Note: the PDK is modified. The flow below ran on ASAP7 with modified .lib files, in which the cells' delays, pin capacitances and power were randomly rescaled. The results are therefore not those of the original ASAP7. The other PDK files (.lef, .gds, wire RC) are unchanged.

## config.mk

```make
export PLATFORM = asap7
export DESIGN_NAME = sub_flag_stage
export DESIGN_NICKNAME = d
export VERILOG_FILES = /design/src/rtl/sub_flag_stage.sv
export SDC_FILE = /design/constraint.sdc
export NUM_CORES = 1
export LEC_CHECK = 0
export BC_NLDM_LIB_FILES = /design/modified/asap7sc7p5t_AO_RVT_FF_nldm_211120.lib /design/modified/asap7sc7p5t_INVBUF_RVT_FF_nldm_220122.lib /design/modified/asap7sc7p5t_OA_RVT_FF_nldm_211120.lib /design/modified/asap7sc7p5t_SIMPLE_RVT_FF_nldm_211120.lib /design/modified/asap7sc7p5t_SEQ_RVT_FF_nldm_220123.lib
export BUFFER_PORTS_ARGS = -buffer_cell BUFx2_ASAP7_75t_R
export CAP_MARGIN = 20
export CORE_ASPECT_RATIO = 0.75
export CORE_MARGIN = 1.5
export CORE_UTILIZATION = 48
export CORNER = BC
export DETAILED_ROUTE_END_ITERATION = 8
export GPL_TIMING_DRIVEN = 0
export PLACE_DENSITY = 0.79
export REMOVE_ABC_BUFFERS = 1
export SLEW_MARGIN = 20
export SYNTH_ARGS = -nofsm -noshare
export SYNTH_HDL_FRONTEND = slang
export SYNTH_SLANG_ARGS = --single-unit
```

## constraint.sdc

```tcl
# times in ps, capacitances in fF
create_clock -name clk -period 224 [get_ports clk]
set_clock_uncertainty 20 [all_clocks]
set_input_delay 33.6 -clock clk [delete_from_list [all_inputs] [get_ports clk]]
set_output_delay 33.6 -clock clk [all_outputs]
set_load 1 [all_outputs]
```

## src/rtl/sub_flag_stage.sv

```systemverilog
// Result stage behind the ripple subtractor: derives status flags, queues result+flags in a
// small circular FIFO with valid/ready on both sides, and counts signed-overflow pushes.
module sub_flag_stage #(
   parameter int WIDTH = 32,
   parameter int DEPTH = 2,
   parameter int CNT_W = 8
) (
   input  logic                   clk,
   input  logic                   rst,
   input  logic                   in_valid,
   output logic                   in_ready,
   input  logic [WIDTH-1:0]       sub_a,
   input  logic [WIDTH-1:0]       sub_b,
   input  logic [WIDTH-1:0]       sub_diff,
   input  logic                   sub_borrow,
   output logic                   out_valid,
   input  logic                   out_ready,
   output logic [WIDTH-1:0]       out_diff,
   output logic                   out_zero,
   output logic                   out_neg,
   output logic                   out_borrow,
   output logic                   out_ovf,
   output logic [$clog2(DEPTH):0] fill,
   output logic [CNT_W-1:0]       ovf_cnt,
   input  logic                   ovf_clr
);

   localparam int PW = $clog2(DEPTH);
   localparam int FW = PW + 1;
   localparam logic [FW-1:0] FULL = FW'(DEPTH);

   logic [PW-1:0]    wr_ptr, rd_ptr;
   logic [FW-1:0]    fill_r;
   logic [CNT_W-1:0] cnt_r;
   logic [WIDTH-1:0] mem_diff [DEPTH];
   logic [3:0]       mem_flg  [DEPTH];

   logic       push, pop;
   logic       in_ovf;
   logic [3:0] in_flags;

   function automatic logic [CNT_W-1:0] sat_inc(input logic [CNT_W-1:0] c);
      return (&c) ? c : c + CNT_W'(1);
   endfunction

   // Overflow only possible when operand signs differ; then the result must keep a's sign.
   assign in_ovf   = (sub_a[WIDTH-1] != sub_b[WIDTH-1]) && (sub_diff[WIDTH-1] != sub_a[WIDTH-1]);
   assign in_flags = {(sub_diff == '0), sub_diff[WIDTH-1], sub_borrow, in_ovf};

   assign in_ready  = (fill_r != FULL);
   assign out_valid = (fill_r != '0);
   assign push      = in_valid && in_ready;
   assign pop       = out_valid && out_ready;

   always_ff @(posedge clk or posedge rst) begin
      if (rst) begin
         wr_ptr <= '0;
         rd_ptr <= '0;
         fill_r <= '0;
         cnt_r  <= '0;
         for (int i = 0; i < DEPTH; i++) begin
            mem_diff[i] <= '0;
            mem_flg[i]  <= '0;
         end
      end else begin
         if (push) begin
            mem_diff[wr_ptr] <= sub_diff;
            mem_flg[wr_ptr]  <= in_flags;
            wr_ptr           <= wr_ptr + PW'(1);
         end
         if (pop)
            rd_ptr <= rd_ptr + PW'(1);
         case ({push, pop})
            2'b10:   fill_r <= fill_r + FW'(1);
            2'b01:   fill_r <= fill_r - FW'(1);
            default: fill_r <= fill_r;
         endcase
         // Clear wins over a same-cycle overflowing push.
         if (ovf_clr)
            cnt_r <= '0;
         else if (push && in_ovf)
            cnt_r <= sat_inc(cnt_r);
      end
   end

   assign out_diff   = mem_diff[rd_ptr];
   assign out_zero   = mem_flg[rd_ptr][3];
   assign out_neg    = mem_flg[rd_ptr][2];
   assign out_borrow = mem_flg[rd_ptr][1];
   assign out_ovf    = mem_flg[rd_ptr][0];
   assign fill       = fill_r;
   assign ovf_cnt    = cnt_r;

endmodule
```

## asap7_excerpts/config.mk

```make
# Excerpt of asap7/config.mk
# A value set with ?= is a default, which the design's own settings replace.
export DONT_USE_CELLS          = *x1p*_ASAP7* *xp*_ASAP7*
export DONT_USE_CELLS          += SDF* ICG*
export MIN_ROUTING_LAYER       ?= M2
export MIN_CLK_ROUTING_LAYER   ?= M4
export MAX_ROUTING_LAYER       ?= M7
```

## asap7_excerpts/tech.lef

```lef
# Excerpt of asap7/lef/asap7_tech_1x_201209.lef
LAYER M1
  TYPE ROUTING ;
  DIRECTION VERTICAL ;
  PITCH 0.036 ;
  WIDTH 0.018 ;
END M1
LAYER M2
  TYPE ROUTING ;
  DIRECTION HORIZONTAL ;
  WIDTH 0.018 ;
  PITCH 0.045 0.036 ;
END M2
LAYER M3
  TYPE ROUTING ;
  DIRECTION VERTICAL ;
  PITCH 0.036 ;
  WIDTH 0.018 ;
END M3
LAYER M4
  TYPE ROUTING ;
  DIRECTION HORIZONTAL ;
  PITCH 0.048 ;
  WIDTH 0.024 ;
END M4
LAYER M5
  TYPE ROUTING ;
  DIRECTION VERTICAL ;
  PITCH 0.048 ;
  WIDTH 0.024 ;
END M5
LAYER M6
  TYPE ROUTING ;
  DIRECTION HORIZONTAL ;
  PITCH 0.064 ;
  WIDTH 0.032 ;
END M6
LAYER M7
  TYPE ROUTING ;
  DIRECTION VERTICAL ;
  PITCH 0.064 ;
  WIDTH 0.032 ;
  TYPE ROUTING ;
  DIRECTION VERTICAL ;
END M7
# Excerpt of asap7/lef/asap7sc7p5t_28_R_1x_220121a.lef
SITE asap7sc7p5t
  CLASS CORE ;
  SIZE 0.054 BY 0.270 ;
END asap7sc7p5t
```

## asap7_excerpts/setRC.tcl

```tcl
# Excerpt of asap7/setRC.tcl
# kohm/um and fF/um, for estimates until the routed wires are extracted.
set_layer_rc -layer M2 -resistance 4.62311E-02 -capacitance 1.84542E-01
set_layer_rc -layer M3 -resistance 3.63251E-02 -capacitance 1.53955E-01
set_layer_rc -layer M4 -resistance 2.03083E-02 -capacitance 1.89434E-01
set_layer_rc -layer M5 -resistance 1.93005E-02 -capacitance 1.71593E-01
set_layer_rc -layer M6 -resistance 1.18619E-02 -capacitance 1.76146E-01
set_layer_rc -layer M7 -resistance 1.25311E-02 -capacitance 1.47030E-01
set_wire_rc -signal -resistance 3.23151E-02 -capacitance 1.73323E-01
set_wire_rc -clock -resistance 5.13971E-02 -capacitance 1.44549E-01
```

## asap7_excerpts/modified/cells.lib

```liberty
/* modified .lib (not the original values) */
/* Excerpt of the modified library that the flow read. It holds, for a selection of cell families,
   the type with the most instances after synthesis (run 1). It also covers part of the worst setup
   path after layout (run 1). Delay tables are given for some arcs of that path, cut to the rows and
   columns near its slews and loads. Where several tables fit an arc's edges, the slowest sets its
   delay; tables that set no delay on this path are left out. The other tables are samples, cut to
   their first index points. Units and nominal conditions, the same in each file, are given once.
   Everything else is left out. */
/* /design/modified/asap7sc7p5t_AO_RVT_FF_nldm_211120.lib (modified) */
library (asap7sc7p5t_AO_RVT_FF_nldm_211120) {
  delay_model : table_lookup;
  capacitive_load_unit (1,ff);
  leakage_power_unit : "1pW";
  time_unit : "1ps";
  voltage_unit : "1V";
  input_threshold_pct_fall : 50;
  input_threshold_pct_rise : 50;
  nom_voltage : 0.77;
  output_threshold_pct_fall : 50;
  output_threshold_pct_rise : 50;
  slew_lower_threshold_pct_fall : 10;
  slew_lower_threshold_pct_rise : 10;
  slew_upper_threshold_pct_fall : 90;
  slew_upper_threshold_pct_rise : 90;
  lu_table_template (delay_template_7x7_x1) {
    variable_1 : input_net_transition;
    variable_2 : total_output_net_capacitance;
  }
  cell (AO21x1_ASAP7_75t_R) {
    area : 0.08748;
    leakage_power () {
      value : 86.936;
    }
    pin (Y) {
      direction : output;
      function : "(A1 * A2) + (B)";
      max_capacitance : 46.08;
      timing () {
        related_pin : "A1";
        timing_sense : positive_unate;
        timing_type : combinational;
        cell_rise (delay_template_7x7_x1) {
          index_1 ("5, 10, 20");
          index_2 ("0.72, 1.44");
          values ( \
            "15.751, 18.6568", \
            "16.8726, 19.783", \
            "18.7295, 21.6932" \
          );
        }
      }
    }
    pin (A1) {
      direction : input;
      capacitance : 0.620008;
      rise_capacitance : 0.620008;
      fall_capacitance : 0.611597;
    }
    pin (A2) {
      direction : input;
      capacitance : 0.634173;
      rise_capacitance : 0.634173;
      fall_capacitance : 0.634001;
    }
    pin (B) {
      direction : input;
      capacitance : 0.634463;
      rise_capacitance : 0.626818;
      fall_capacitance : 0.634463;
    }
  }
}
/* /design/modified/asap7sc7p5t_INVBUF_RVT_FF_nldm_220122.lib (modified) */
library (asap7sc7p5t_INVBUF_RVT_FF_nldm_211120) {
  lu_table_template (delay_template_7x7_x1) {
    variable_1 : input_net_transition;
    variable_2 : total_output_net_capacitance;
  }
  cell (BUFx2_ASAP7_75t_R) {
    area : 0.0729;
    leakage_power () {
      value : 53.9267;
    }
    pin (Y) {
      direction : output;
      function : "A";
      max_capacitance : 92.16;
    }
    pin (A) {
      direction : input;
      capacitance : 0.767466;
      rise_capacitance : 0.767466;
      fall_capacitance : 0.767019;
    }
  }
  cell (BUFx6f_ASAP7_75t_R) {
    area : 0.1458;
    pin (Y) {
      direction : output;
      function : "A";
      max_capacitance : 184.32;
      timing () {
        related_pin : "A";
        timing_sense : positive_unate;
        timing_type : combinational;
        cell_fall (delay_template_7x7_x1) {
          index_1 ("20, 40");
          index_2 ("5.76, 11.52, 23.04");
          values ( \
            "22.6059, 25.9938, 32.0555", \
            "28.2375, 31.7825, 37.975" \
          );
        }
      }
    }
    pin (A) {
      direction : input;
      capacitance : 1.7731;
      rise_capacitance : 1.7731;
      fall_capacitance : 1.76839;
    }
  }
  cell (INVx1_ASAP7_75t_R) {
    area : 0.04374;
    leakage_power () {
      value : 27.7238;
    }
    pin (Y) {
      direction : output;
      function : "!A";
      max_capacitance : 46.08;
      timing () {
        related_pin : "A";
        timing_sense : negative_unate;
        timing_type : combinational;
        cell_rise (delay_template_7x7_x1) {
          index_1 ("5, 10");
          index_2 ("0.72, 1.44");
          values ( \
            "5.3025, 7.31871", \
            "6.81146, 9.03558" \
          );
        }
      }
    }
    pin (A) {
      direction : input;
      capacitance : 0.765762;
      rise_capacitance : 0.765719;
      fall_capacitance : 0.765762;
    }
  }
}
/* /design/modified/asap7sc7p5t_OA_RVT_FF_nldm_211120.lib (modified) */
library (asap7sc7p5t_OA_RVT_FF_nldm_211120) {
  lu_table_template (delay_template_7x7_x1) {
    variable_1 : input_net_transition;
    variable_2 : total_output_net_capacitance;
  }
  power_lut_template (power_template_7x7_x1) {
    variable_1 : input_transition_time;
    variable_2 : total_output_net_capacitance;
  }
  cell (OA21x2_ASAP7_75t_R) {
    area : 0.10206;
    leakage_power () {
      value : 119.577;
    }
    pin (Y) {
      direction : output;
      function : "(A1 * B) + (A2 * B)";
      max_capacitance : 92.16;
      timing () {
        related_pin : "B";
        timing_sense : positive_unate;
        timing_type : combinational;
        when : "(A1 * !A2)";
        cell_rise (delay_template_7x7_x1) {
          index_1 ("10, 20");
          index_2 ("1.44, 2.88");
          values ( \
            "13.711, 15.7504", \
            "15.1453, 17.1818" \
          );
        }
      }
      internal_power () {
        related_pin : "B";
        when : "(!A1 * A2)";
        rise_power (power_template_7x7_x1) {
          index_1 ("5, 10, 20");
          index_2 ("1.44, 2.88");
          values ( \
            "0.134871, 0.141113", \
            "0.131206, 0.137033", \
            "0.128252, 0.132422" \
          );
        }
      }
    }
    pin (A1) {
      direction : input;
      capacitance : 0.686376;
      rise_capacitance : 0.677233;
      fall_capacitance : 0.686376;
    }
    pin (A2) {
      direction : input;
      capacitance : 0.719824;
      rise_capacitance : 0.719824;
      fall_capacitance : 0.719747;
    }
    pin (B) {
      direction : input;
      capacitance : 0.706316;
      rise_capacitance : 0.706316;
      fall_capacitance : 0.69847;
    }
  }
}
/* /design/modified/asap7sc7p5t_SIMPLE_RVT_FF_nldm_211120.lib (modified) */
library (asap7sc7p5t_SIMPLE_RVT_FF_nldm_250407) {
  lu_table_template (delay_template_7x7) {
    variable_1 : input_net_transition;
    variable_2 : total_output_net_capacitance;
  }
  power_lut_template (power_template_7x7) {
    variable_1 : input_transition_time;
    variable_2 : total_output_net_capacitance;
  }
  cell (AND3x1_ASAP7_75t_R) {
    area : 0.08748;
    cell_leakage_power : 76.7339;
    leakage_power () {
      value : 76.7339;
    }
    pin (Y) {
      direction : output;
      function : "(A * B * C)";
      max_capacitance : 46.08;
      timing () {
        related_pin : "A";
        timing_sense : positive_unate;
        timing_type : combinational;
        cell_rise (delay_template_7x7) {
          index_1 ("5, 10, 20");
          index_2 ("0.72, 1.44");
          values ( \
            "12.5068, 14.5395", \
            "13.5039, 15.5253", \
            "15.4803, 17.5123" \
          );
        }
      }
    }
    pin (A) {
      direction : input;
      capacitance : 0.712121;
      rise_capacitance : 0.71114;
      fall_capacitance : 0.712121;
    }
    pin (B) {
      direction : input;
      capacitance : 0.667567;
      rise_capacitance : 0.667567;
      fall_capacitance : 0.655391;
    }
    pin (C) {
      direction : input;
      capacitance : 0.703505;
      rise_capacitance : 0.703505;
      fall_capacitance : 0.690491;
    }
  }
  cell (NAND2x1_ASAP7_75t_R) {
    area : 0.08748;
    cell_leakage_power : 40.8928;
    leakage_power () {
      value : 40.8928;
    }
    pin (Y) {
      direction : output;
      function : "(!A) + (!B)";
      max_capacitance : 46.08;
      timing () {
        related_pin : "A";
        timing_sense : negative_unate;
        timing_type : combinational;
        cell_rise (delay_template_7x7) {
          index_1 ("10, 20, 40");
          index_2 ("0.72, 1.44, 2.88");
          values ( \
            "8.54852, 10.3815, 13.9474", \
            "11.1878, 13.3687, 17.0752", \
            "15.0082, 17.8111, 22.6405" \
          );
        }
      }
      internal_power () {
        related_pin : "B";
        rise_power (power_template_7x7) {
          index_1 ("5, 10");
          index_2 ("0.72, 1.44, 2.88");
          values ( \
            "0.145036, 0.158571, 0.170955", \
            "0.132281, 0.144024, 0.157683" \
          );
        }
      }
    }
    pin (A) {
      direction : input;
      capacitance : 1.49978;
      rise_capacitance : 1.49978;
      fall_capacitance : 1.45298;
    }
    pin (B) {
      direction : input;
      capacitance : 1.50196;
      rise_capacitance : 1.49973;
      fall_capacitance : 1.50196;
    }
  }
  cell (NOR2x1_ASAP7_75t_R) {
    area : 0.08748;
    cell_leakage_power : 29.8174;
    leakage_power () {
      value : 29.8174;
    }
    pin (Y) {
      direction : output;
      function : "(!A * !B)";
      max_capacitance : 46.08;
      timing () {
        related_pin : "A";
        timing_sense : negative_unate;
        timing_type : combinational;
        cell_rise (delay_template_7x7) {
          index_1 ("5, 10, 20");
          index_2 ("0.72, 1.44");
          values ( \
            "7.68816, 9.82867", \
            "9.06912, 11.278", \
            "10.8482, 13.4818" \
          );
        }
      }
    }
    pin (A) {
      direction : input;
      capacitance : 1.34001;
      rise_capacitance : 1.29488;
      fall_capacitance : 1.34001;
    }
    pin (B) {
      direction : input;
      capacitance : 1.35815;
      rise_capacitance : 1.35815;
      fall_capacitance : 1.35574;
    }
  }
  cell (OR4x1_ASAP7_75t_R) {
    area : 0.10206;
    cell_leakage_power : 68.2901;
    leakage_power () {
      value : 68.2901;
    }
    pin (Y) {
      direction : output;
      function : "(A) + (B) + (C) + (D)";
      max_capacitance : 46.08;
      timing () {
        related_pin : "A";
        timing_sense : positive_unate;
        timing_type : combinational;
        cell_rise (delay_template_7x7) {
          index_1 ("5, 10, 20");
          index_2 ("0.72, 1.44");
          values ( \
            "8.15597, 9.83996", \
            "9.32132, 11.0073", \
            "10.9277, 12.6473" \
          );
        }
      }
    }
    pin (A) {
      direction : input;
      capacitance : 0.959118;
      rise_capacitance : 0.959118;
      fall_capacitance : 0.956855;
    }
    pin (B) {
      direction : input;
      capacitance : 0.895922;
      rise_capacitance : 0.87913;
      fall_capacitance : 0.895922;
    }
    pin (C) {
      direction : input;
      capacitance : 0.894008;
      rise_capacitance : 0.875512;
      fall_capacitance : 0.894008;
    }
    pin (D) {
      direction : input;
      capacitance : 0.920447;
      rise_capacitance : 0.900338;
      fall_capacitance : 0.920447;
    }
  }
  cell (TIEHIx1_ASAP7_75t_R) {
    area : 0.04374;
    cell_leakage_power : 0.951331;
    leakage_power () {
      value : 0.951331;
    }
    pin (H) {
      direction : output;
      function : "1";
    }
  }
  cell (XNOR2x2_ASAP7_75t_R) {
    area : 0.16038;
    cell_leakage_power : 125.036;
    leakage_power () {
      value : 125.036;
    }
    pin (Y) {
      direction : output;
      function : "(A * B) + (!A * !B)";
      max_capacitance : 92.16;
      timing () {
        related_pin : "A";
        timing_sense : non_unate;
        timing_type : combinational;
        cell_rise (delay_template_7x7) {
          index_1 ("5, 10");
          index_2 ("1.44, 2.88, 5.76");
          values ( \
            "18.4544, 20.4724, 24.0954", \
            "19.4827, 21.5055, 25.1249" \
          );
        }
      }
    }
    pin (A) {
      direction : input;
      capacitance : 1.41773;
      rise_capacitance : 1.40934;
      fall_capacitance : 1.41773;
    }
    pin (B) {
      direction : input;
      capacitance : 1.32879;
      rise_capacitance : 1.32879;
      fall_capacitance : 1.20286;
    }
  }
}
/* /design/modified/asap7sc7p5t_SEQ_RVT_FF_nldm_220123.lib (modified) */
library (asap7sc7p5t_SEQ_RVT_FF_nldm_220123) {
  lu_table_template (delay_template_7x7) {
    variable_1 : input_net_transition;
    variable_2 : total_output_net_capacitance;
  }
  power_lut_template (passive_power_template_7x1) {
    variable_1 : input_transition_time;
  }
  cell (DFFASRHQNx1_ASAP7_75t_R) {
    area : 0.37908;
    leakage_power () {
      value : 141.097;
    }
    pin (QN) {
      direction : output;
      function : "IQN";
      max_capacitance : 46.08;
      timing () {
        related_pin : "CLK";
        timing_sense : non_unate;
        timing_type : rising_edge;
        cell_fall (delay_template_7x7) {
          index_1 ("10, 20, 40");
          index_2 ("2.88, 5.76, 11.52");
          values ( \
            "48.7774, 58.5041, 74.1947", \
            "51.6101, 61.3373, 77.0251", \
            "55.7891, 65.5242, 81.2216" \
          );
        }
      }
    }
    pin (CLK) {
      direction : input;
      capacitance : 0.598751;
      rise_capacitance : 0.598751;
      fall_capacitance : 0.59852;
      internal_power () {
        when : "(!D * !RESETN * !SETN * !QN)";
        rise_power (passive_power_template_7x1) {
          index_1 ("5, 10");
          values ( \
            "0.24084, 0.237355" \
          );
        }
      }
    }
    pin (D) {
      direction : input;
      capacitance : 0.741881;
      rise_capacitance : 0.741881;
      fall_capacitance : 0.738408;
    }
    pin (RESETN) {
      direction : input;
      capacitance : 0.955462;
      rise_capacitance : 0.955462;
      fall_capacitance : 0.952361;
    }
    pin (SETN) {
      direction : input;
      capacitance : 1.38571;
      rise_capacitance : 1.38291;
      fall_capacitance : 1.38571;
    }
    ff (IQN,IQNN) {
      clear : "!SETN";
      clocked_on : "CLK";
      next_state : "!D";
      preset : "!RESETN";
    }
  }
}
```

(results with the modified .lib)
## The excerpt's cells in the synthesized netlist (run 1)

Instances and area:

| cell | number | area of all instances (um^2) |
|---|---|---|
| OA21x2 | 107 | 10.920 |
| DFFASRHQNx1 | 82 | 31.085 |
| NAND2x1 | 75 | 6.561 |
| INVx1 | 50 | 2.187 |
| AO21x1 | 40 | 3.499 |
| BUFx2 | 15 | 1.094 |
| OR4x1 | 7 | 0.714 |
| AND3x1 | 6 | 0.525 |
| BUFx6f | 4 | 0.583 |
| NOR2x1 | 3 | 0.262 |
| XNOR2x2 | 2 | 0.321 |
| TIEHIx1 | 1 | 0.044 |
| types not in the excerpt (18) | 42 | 4.724 |
| total | 434 | 62.519 |

## Slew, load and delay along the final worst setup path (run 1)

Loads are pin plus wire capacitance. Wire resistance can move a delay away from a plain table lookup.

| start of the path | value |
|---|---|
| path kind | register -> output |
| launch clock arrival | 64.7 ps |

Arc by arc:

| cell | arc | edges | input wire delay (ps) | slew at the input (ps) | output load (fF) | arc delay (ps) |
|---|---|---|---|---|---|---|
| DFFASRHQNx1 | CLK -> QN | rise -> fall | 0.0 | 26.6 | 3.74 | 55.8 |
| BUFx6f | A -> Y | fall -> fall | 0.2 | 32.3 | 6.50 | 26.1 |
| BUFx12f | A -> Y | fall -> fall | 1.1 | 13.1 | 11.82 | 19.8 |
| BUFx12f | A -> Y | fall -> fall | 1.7 | 13.7 | 11.42 | 20.2 |
| NAND2x1 | A -> Y | fall -> rise | 2.2 | 13.8 | 0.79 | 9.7 |
| OA21x2 | B -> Y | rise -> rise | 0.1 | 11.7 | 0.85 | 13.1 |
| BUFx2 | A -> Y | rise -> rise | 0.1 | 5.5 | 1.24 | 15.8 |

| at the end point | value |
|---|---|
| arrival | 230.8 ps |
| required time | 170.4 ps |
| setup slack | -60.4 ps |

(results with the modified .lib)
==> reports/summary.txt, run 1 <==
Congestion Overflow GR: 0
Ys Warns: 1
Area after DPL: 73.9 sq um
Clock Latency Late Sink: 65 ps
Sequential cell area fraction in the yosys report: 0.497
Reg clk slew, reported paths: 27 ps
Gr usage total: 0.0928
Status: finished, violations left
Cell mode on critical path: BUFx12f
Fin crit period: 284 ps
Largest family of logic cells by synthesized area: compound AO/OA/AOI/OAI gates
Post-route insts no fill: 817
Compound-Gate Fraction of Synth Area: 0.252
Final worst-path cycle share: 1.27
Failing checks: setup timing
Dpl cells: 655
Chip Height: 12.9 microns
Cell taking the most area after synthesis: DFFASRHQNx1
Worst path max stage delay: 56 ps
Placed wire-length estimate: 916 microns
Vias in the first global route: 5049
Levels on crit path: 6
Diode count: 0
Final total power: 2.87 mW
Post-synthesis xor/xnor area fraction: 0.00513
Crit Path Max Fanout: 7
Clock sinks: 82
Pwr dens: 31800 nW/um^2
Ys flop type: DFFASRHQNx1
Top post-synthesis cells by count: OA21x2, DFFASRHQNx1, NAND2x1
Sequential cell area: 31.1 sq um
Max Clk Rate: 3.52 GHz
Max-slew violations: 0
Vias per cell: 6.61
Routed wire length: 1.63 mm
Design Area, Final: 90.5 sq um
Final hold vios: 0
Pre-antenna DRT Iters: 4
Min Hold Slack: 0.276 ps
Buf/Inv on CP: 4
H-tree levels: 3
Most common cell in the netlist: OA21x2
Worst VDD drop: 0.00915 V
CTS Buf Count: 9
Die area: 208 sq um
Root Driver: BUFx4
Post-synth top area share: 0.497
Fillers: 595
Routability Congestion: 0.560
Cell variety after synth: 30
Synthesized flop and latch total: 82
Initial core utilization: 0.490
RSZ-0062 raised after global routing: true
NumNets Final: 842
Min-delay worst type: input pin to async pin
Post-route ant nets: 0
1st-iter DRT viols: 113
Crit path cell chain: BUFx6f, BUFx12f, BUFx12f, NAND2x1, OA21x2, BUFx2
Top post-synthesis cells by area: DFFASRHQNx1, OA21x2, NAND2x1
Adder-cell share of the synthesized area: 0
TritonCTS clock tree: built
Slowest CP cell: DFFASRHQNx1
Drt drc: 0
Pleak: 37.0 nW
Setup violators final: 56
Layout cell share with drive strength beyond 1: 0.545
Num rows: 36
Synthesized instance count: 434
Critical setup path kind: flop to output port
Port Buffers: 87
Area growth, synth to finish: 44.7%
Global-route wire length before repair: 2.52 mm
CP top delay family: buffers and inverters
Max-Cap Viols: 0
Crit path DAT: 231 ps
Average size of a mapped cell: 0.144 sq um
WP data required: 170 ps
Worst setup margin: -60.4 ps
DR WL/cell: 2.00 microns
Simple-gate share of the synthesized area: 0.166
I/O pin cnt: 150
Worst-case clock buffer depth: 2
Relative slew slack: 0.613
Asr flop ratio synth: 1.00
Worst-margin pin slew: 124 ps
Largest net degree at the start of global routing: 57
Worst setup SP type: flop
Die Wd: 16.2 microns
Mapped Area: 62.5 sq um
Detailed-route via count: 5397
Multi-input logic area: 28.5 sq um
Core area: 128 sq um
Endpoint class of the critical path: output port
Worst r2r path cells: 8
-- logic make-up after synthesis --
| kind of cell | after synthesis |
|---|---|
| AOI/OAI and AO/OA | 157 |
| and+or+nand+nor | 113 |
| DFF | 82 |
| buffers and inverters | 79 |
| xor gates and xnor gates | 2 |
| other | 1 |
-- tightest hold or removal path: cells and delay by family --
kind                   cells  cell delay (ps)
buffers and inverters      4               79
-- where the power goes --
group | switching [mW] | internal [mW] | leakage [nW]
clock | 0.225 | 0.114 | 0.855
combinational | 0.910 | 0.731 | 28.9
sequential | 0.242 | 0.651 | 7.30
-- what timing repair did --
item,4_1_cts,5_1_grt
pin swaps,21,7
cloned,7,6
resized for setup,47,23
setup endpoints to repair,119,86
setup buffers,15,11
hold buffers,108,0
endpoints found under the hold margin,120,0
-- sequential cells by signal, summed over array words and instances (netlist names) --
signal,count
fill,2
mem_diff,62
mem_flg,8
ovf_cnt,8
rd_ptr,1
wr_ptr,1
-- routing by layer --
layer | routed length [microns] | vias to the layer above | GRT usage
M6 | 0 | 0 | 0
M4 | 203 | 67 | 0.0279
M2 | 562 | 2924 | 0.208
M7 | 0 | - | 0
M5 | 47 | 0 | 0.0213
M1 | - | 1974 | -
M3 | 818 | 432 | 0.194
-- final timing paths --
check	from	end	slack (ps)
worst min-delay path	rst	ovf_cnt[6]	0.3
worst max-delay path	rd_ptr	out_diff[23]	-60
min in group clk	sub_diff[31]	mem_flg[2]	3
worst max register to register	fill[0]	mem_diff[54]	-11
worst min register to register	ovf_cnt[7]	ovf_cnt[7]	29
max in group asynchronous	rst	mem_diff[4]	82
-- cell type report --
cell class,instances,area share
multi-input combinational,277,0.315
tap,72,0.0232
sequential,82,0.344
inverter,52,0.0268
clock inverter,5,0.00387
tie,82,0.0397
clock buffer,11,0.0147
timing repair buffer,236,0.233
-- layout by cell type (no fill, tap or decap), types with 2 or more instances in the layout --
cell	instances
BUFx16f	3
BUFx2	173
INVx2	2
INVx4	5
NOR2x1	3
OR5x1	6
OA21x2	110
BUFx4	10
AO21x1	40
INVx1	49
BUFx4f	5
OAI21x1	2
OA211x2	3
AOI21x1	2
XNOR2x2	2
AND3x1	6
BUFx12f	4
BUFx3	36
DFFASRHQNx1	82
BUFx8	2
TIEHIx1	82
NAND2x1	50
OR2x2	3
NAND2x2	29
BUFx6f	11
AND2x2	3
OR3x1	6
BUFx24	2
OR4x1	7
-- through the flow --
step	setup WS (ps)	setup TNS, ps	utilization
6_report	-60.4	-2032	0.709
5_1_grt	-67.2	-2433	0.709
4_1_cts	-60.0	-1861	0.682
3_5_place_dp	-115	-4882	0.580
3_3_place_gp	-179	-17302	0.563
2_1_floorplan	-122	-8301	-
Note: power is estimated with default switching activity, not from simulation.
==> run 2, diff against run 1 <==
--- a/config.mk
+++ b/config.mk
@@ -12,6 +12,7 @@
 export CORE_MARGIN = 1.5
 export CORE_UTILIZATION = 48
 export CORNER = BC
+export CTS_BUF_LIST = BUFx16f_ASAP7_75t_R
 export DETAILED_ROUTE_END_ITERATION = 8
 export GPL_TIMING_DRIVEN = 0
 export PLACE_DENSITY = 0.79
(results with the modified .lib)
==> reports/summary.txt, run 2 (synthesis results as in run 1) <==
Core area: 128 sq um (unchanged)
Detailed-route via count: 5081 (-5.9%)
Routed M3 length: 765 microns (-6.5%)
Pwr dens: 34500 nW/um^2 (+8.7%)
Layout cell share with drive strength beyond 1: 0.495 (-0.0500)
Die Wd: 16.2 microns (unchanged)
Failing checks: setup timing
Setup TNS: -1260 ps (+772 ps)
Fillers: 613 (+3.0%)
R2R setup slack: 6 ps (+17 ps)
Wire length on M4: 166 microns (-18%)
Crit Path Max Fanout: 7 (unchanged)
Drt drc: 0 (unchanged)
Post-Place Worst Slack: -115 ps (unchanged)
Largest register FFs: 62 (unchanged)
RR Endpoint: ovf_cnt[6]
Clock sinks: 82 (unchanged)
M2 GRT Util: 0.201 (-0.00773)
GR peak layer: M2
Root Driver: BUFx16f
Pre-antenna DRT Iters: 3 (-1)
CP top delay family: buffers and inverters
Multi-input logic area: 27.7 sq um (-2.7%)
Sequential cell area: 31.1 sq um (unchanged)
Placed wire-length estimate: 916 microns (unchanged)
CP startpoint: rd_ptr
Min-delay worst type: input pin to flop
Worst VDD drop: 0.0110 V (+20%)
Crit path cell chain: BUFx6f, BUFx12f, BUFx12f, NAND2x1, OA21x2, BUFx2
Largest net degree at the start of global routing: 57 (unchanged)
Min Hold Slack: 5.37 ps (+5.09 ps)
Endpoint class of the critical path: output port
M4 GRT Util: 0.0276 (-0.000375)
Worst-case clock buffer depth: 2 (unchanged)
Buf/Inv on CP: 4 (unchanged)
1st-iter DRT viols: 129 (+14%)
Crit path DAT: 212 ps (-19 ps)
Diode count: 0 (unchanged)
Max-Cap Viols: 0 (unchanged)
Final Util: 0.681 (-0.0282)
Pleak: 35.3 nW (-4.5%)
Num rows: 36 (unchanged)
Port Buffers: 87 (unchanged)
Critical Path End: out_diff[21]
DR WL/cell: 2.00 microns (+0.12%)
Post-route ant nets: 0 (unchanged)
Fin crit period: 265 ps (-18.9 ps)
Worst r2r src: fill[0]
RSZ-0062 raised after global routing: true
Initial core utilization: 0.490 (unchanged)
NumNets Final: 788 (-6.4%)
Most common cell after layout, fill and taps aside: BUFx2
Clock Latency Late Sink: 51 ps (-14 ps)
Die area: 208 sq um (unchanged)
Worst r2r path cells: 6 (-2)
Area growth, synth to finish: 38.9%
Slowest CP cell: DFFASRHQNx1
Setup violators final: 37 (-34%)
Worst path max stage delay: 52 ps (-4 ps)
H-tree levels: 3 (unchanged)
Worst setup margin: -41.5 ps (+18.9 ps)
Congestion Overflow GR: 0 (unchanged)
Worst-margin pin slew: 126 ps (+2.68 ps)
CTS Buf Count: 9 (unchanged)
Chip Height: 12.9 microns (unchanged)
Routability Congestion: 0.560 (unchanged)
Most frequent cells in the layout: BUFx2, OA21x2, DFFASRHQNx1, TIEHIx1, NAND2x1
Final worst-path cycle share: 1.19 (-0.0845)
Gr usage total: 0.0881 (-0.00465)
Global-route wire length before repair: 2.40 mm (-5.0%)
Cell mode on critical path: BUFx12f
GR Layer Usage M3: 0.180 (-0.0140)
Critical setup path kind: flop to output port
M2 Routed Length: 548 microns (-2.5%)
I/O pin cnt: 150 (unchanged)
Hold depth: 3
WP data required: 170 ps (about the same)
Routed wire length: 1.53 mm (-6.5%)
Top reg by flops: mem_diff
Vias in the first global route: 4773 (-5.5%)
Reg clk slew, reported paths: 12 ps (-14 ps)
Vias per cell: 6.66 (+0.81%)
Levels on crit path: 6 (unchanged)
Max Clk Rate: 3.77 GHz (+7.1%)
Final hold vios: 0 (unchanged)
Final total power: 3.00 mW (+4.4%)
TritonCTS clock tree: built
Status: finished, violations left
Max-slew violations: 0 (unchanged)
Worst setup SP type: flop
Relative slew slack: 0.605 (-0.00837)
[run 2: area by class of cell]
cell class	count	share of cell area
flip-flops and latches	82	0.358
multi-input cells	275	0.319
repair buffers	184	0.191
tie cells	82	0.0413
clock buffers	9	0.0332
inverters	52	0.0277
well taps	72	0.0242
clock inverters	7	0.00537
[run 2: per-layer routing]
layer  vias up  share of wire
M1        1863              -
M2        2793           0.36
M3         365           0.50
M4          60           0.11
M5           0          0.030
M6           0              0
M7           -              0
[run 2: per-stage QoR]
step	cells	area, sq um
2_1_floorplan	488	63.4
6_report	763	86.9
3_5_place_dp	655	73.9
3_3_place_gp	647	71.9
4_1_cts	759	86.0
5_1_grt	763	86.9
[run 2: how the worst min path moves through the flow]
stage            endpoint       start
2_1_floorplan  ovf_cnt[7]     ovf_clr
3_3_place_gp   ovf_cnt[7]  ovf_cnt[7]
3_5_place_dp   ovf_cnt[7]  ovf_cnt[7]
4_1_cts           fill[1]    in_valid
5_1_grt           fill[1]    in_valid
6_report          fill[1]    in_valid
[run 2: worst register-to-register path, stage delays in order (launching register included)]
cell,delay (ps)
DFFASRHQNx1,54
INVx4,17
OA21x2,21
BUFx6f,24
OAI21x1,20
OR5x1,31
AOI221x1,16
[run 2: repair_timing]
action / in CTS / in global routing
endpoints found under the setup margin: 114 / 63
setup buffers: 12 / 1
hold endpoints to repair: 113 / 1
pin swaps: 22 / 1
gates resized for setup: 52 / 4
hold buffers: 71 / 1
gates cloned: 6 / 2
[run 2: where the power goes]
part / total [mW] / internal [mW] / switching (mW)
Sequential: 0.885 / 0.656 / 0.229
Clock: 0.555 / 0.274 / 0.280
Combinational: 1.56 / 0.687 / 0.872
Total: 3.00 / 1.62 / 1.38
==> run 3, diff against run 2 <==
--- a/config.mk
+++ b/config.mk
@@ -16,7 +16,6 @@
 export DETAILED_ROUTE_END_ITERATION = 8
 export GPL_TIMING_DRIVEN = 0
 export PLACE_DENSITY = 0.79
-export REMOVE_ABC_BUFFERS = 1
 export SLEW_MARGIN = 20
 export SYNTH_ARGS = -nofsm -noshare
 export SYNTH_HDL_FRONTEND = slang
(results with the modified .lib)
==> reports/summary.txt, run 3 (synthesis results as in run 1) <==
DR WL/cell: 1.92 microns (-3.8%)
Setup TNS: -1022 ps (+238 ps)
Gr usage total: 0.0872 (-0.000948)
WP data required: 170 ps (about the same)
Final hold vios: 0 (unchanged)
Worst setup SP type: flop
Routability Congestion: 0.564 (+0.75%)
Pleak: 33.6 nW (-4.9%)
Min Hold Slack: 2.62 ps (-2.75 ps)
Net Sw Frac: 0.457 (-0.00343)
Max-slew violations: 0 (unchanged)
Crit Path Max Fanout: 9 (+2)
Max Clk Rate: 3.86 GHz (+2.6%)
Worst VDD drop: 0.00938 V (-15%)
Top reg by flops: mem_diff
Num rows: 36 (unchanged)
Pwr dens: 33100 nW/um^2 (-4.1%)
Pre-antenna DRT Iters: 4 (+1)
Status: finished, violations left
Critical setup path kind: flop to output port
Crit path DAT: 205 ps (-7 ps)
Most common cell after layout, fill and taps aside: BUFx2
Core area: 128 sq um (unchanged)
Worst-margin pin slew: 71.6 ps (-54.9 ps)
Combinational fraction of design power: 0.501 (-0.019)
Failing checks: setup timing
Endpoint class of the critical path: output port
Initial core utilization: 0.490 (unchanged)
Most frequent cells in the layout: BUFx2, OA21x2, DFFASRHQNx1, TIEHIx1, NAND2x1
Power Internal: 1.53 mW (-5.4%)
CTS Buf Count: 9 (unchanged)
Global-route wire length before repair: 2.37 mm (-1.0%)
H-tree levels: 3 (unchanged)
Detailed-route via count: 5096 (+0.30%)
Design Area, Final: 85.1 sq um (-2.0%)
Fillers: 664 (+8.3%)
Final worst-path cycle share: 1.16 (-0.0295)
Psw: 1.29 mW (-6.7%)
Root Driver: BUFx16f
Worst-case clock buffer depth: 2 (unchanged)
Min-delay worst type: input pin to flop
Max-Cap Viols: 0 (unchanged)
Layout cell share with drive strength beyond 1: 0.480 (-0.0149)
Worst setup margin: -34.9 ps (+6.60 ps)
Fin crit period: 259 ps (-6.60 ps)
Post-Place Worst Slack: -16.0 ps (+99.5 ps)
1st-iter DRT viols: 113 (-12%)
Clock sinks: 82 (unchanged)
Die area: 208 sq um (unchanged)
Post-route ant nets: 0 (unchanged)
Relative slew slack: 0.776 (+0.171)
Congestion Overflow GR: 0 (unchanged)
Port Buffers: 87 (unchanged)
Vias in the first global route: 4862 (+1.9%)
RSZ-0062 raised after global routing: true
NumNets Final: 797 (+1.1%)
Clock power frac: 0.198 (+0.013)
Largest register FFs: 62 (unchanged)
Seq pwr share: 0.302 (+0.007)
Setup violators final: 36 (-2.7%)
Placed wire-length estimate: 1.04 mm (+14%)
Largest net degree at the start of global routing: 43 (-25%)
R2R setup slack: 7 ps (about the same)
Area growth, synth to finish: 36.2%
Area after DPL: 75.4 sq um (+2.0%)
Chip Height: 12.9 microns (unchanged)
Die Wd: 16.2 microns (unchanged)
TritonCTS clock tree: built
Vias per cell: 6.60 (-0.87%)
Drt drc: 0 (unchanged)
Routed wire length: 1.48 mm (-2.7%)
Clock Latency Late Sink: 52 ps (about the same)
I/O pin cnt: 150 (unchanged)
Diode count: 0 (unchanged)
Reg clk slew, reported paths: 12 ps (about the same)
Final Util: 0.667 (-0.0135)
## run 3: cell count changes in the layout (fill, tap and decap cells not counted), sizes merged
cell	delta
BUF	+12
OA21	-2
NAND2	-1
## run 3: layer usage
layer | track usage | wire length (microns) | vias to the layer above
M2 | 0.201 | 554 | 2757
M5 | 0.0200 | 46 | 0
M7 | 0 | 0 | -
M1 | - | - | 1876
M3 | 0.172 | 694 | 411
M6 | 0 | 0 | 0
M4 | 0.0334 | 188 | 52
## run 3: metrics by stage
| step | power [mW] | instances |
|---|---|---|
| after global placement | 2.17 | 674 |
| after detailed placement | 2.19 | 676 |
| after floorplan | 1.84 | 515 |
| final | 2.82 | 772 |
| after global routing | 2.92 | 772 |
| after CTS | 2.81 | 769 |
## run 3: worst paths after layout
check                      startpoint            to  depth (start not counted)
min                           ovf_clr    ovf_cnt[1]                          4
min reg2reg                ovf_cnt[7]    ovf_cnt[7]                          1
max reg2reg                   fill[0]  mem_diff[45]                          6
min in group asynchronous         rst  mem_diff[30]                          5
max in group asynchronous         rst    ovf_cnt[2]                          5
max                            rd_ptr  out_diff[31]                          6
## run 3: power by group through the flow
| stage | logic [mW] | clock network, mW | registers, mW |
|---|---|---|---|
| floorplan | 0.997 | 0 | 0.845 |
| global placement | 1.31 | 0 | 0.856 |
| detailed placement | 1.33 | 0 | 0.859 |
| CTS | 1.40 | 0.558 | 0.850 |
| global route | 1.48 | 0.577 | 0.864 |
| finish | 1.41 | 0.556 | 0.850 |
## run 3: timing repair
action / CTS / global route
setup endpoints to repair: 82 / 46
setup buffers: 3 / 2
gates cloned: 2 / 0
hold endpoints to repair: 80 / 2
gates resized for setup: 19 / 4
hold buffers: 72 / 1
pin swaps: 0 / 1
## run 3: area by class of cell
type / instances / area [sq um] / share of cell area
Multi-Input combinational cell: 272 / 26.4 / 0.310
Tie cell: 82 / 3.59 / 0.0421
Timing Repair Buffer: 169 / 13.2 / 0.155
Sequential cell: 82 / 31.1 / 0.365
Clock inverter: 7 / 0.467 / 0.00548
Tap cell: 72 / 2.10 / 0.0247
Buffer: 27 / 3.00 / 0.0353
Inverter: 52 / 2.38 / 0.0279
Clock buffer: 9 / 2.89 / 0.0339
## run 3: worst max-delay path, cell delays in order (launching register included)
cell and delay, ps:
DFFASRHQNx1 45, BUFx6f 26, BUFx6f 24, NAND2x1 10, OA21x2 15, BUFx3 15, BUFx3 15
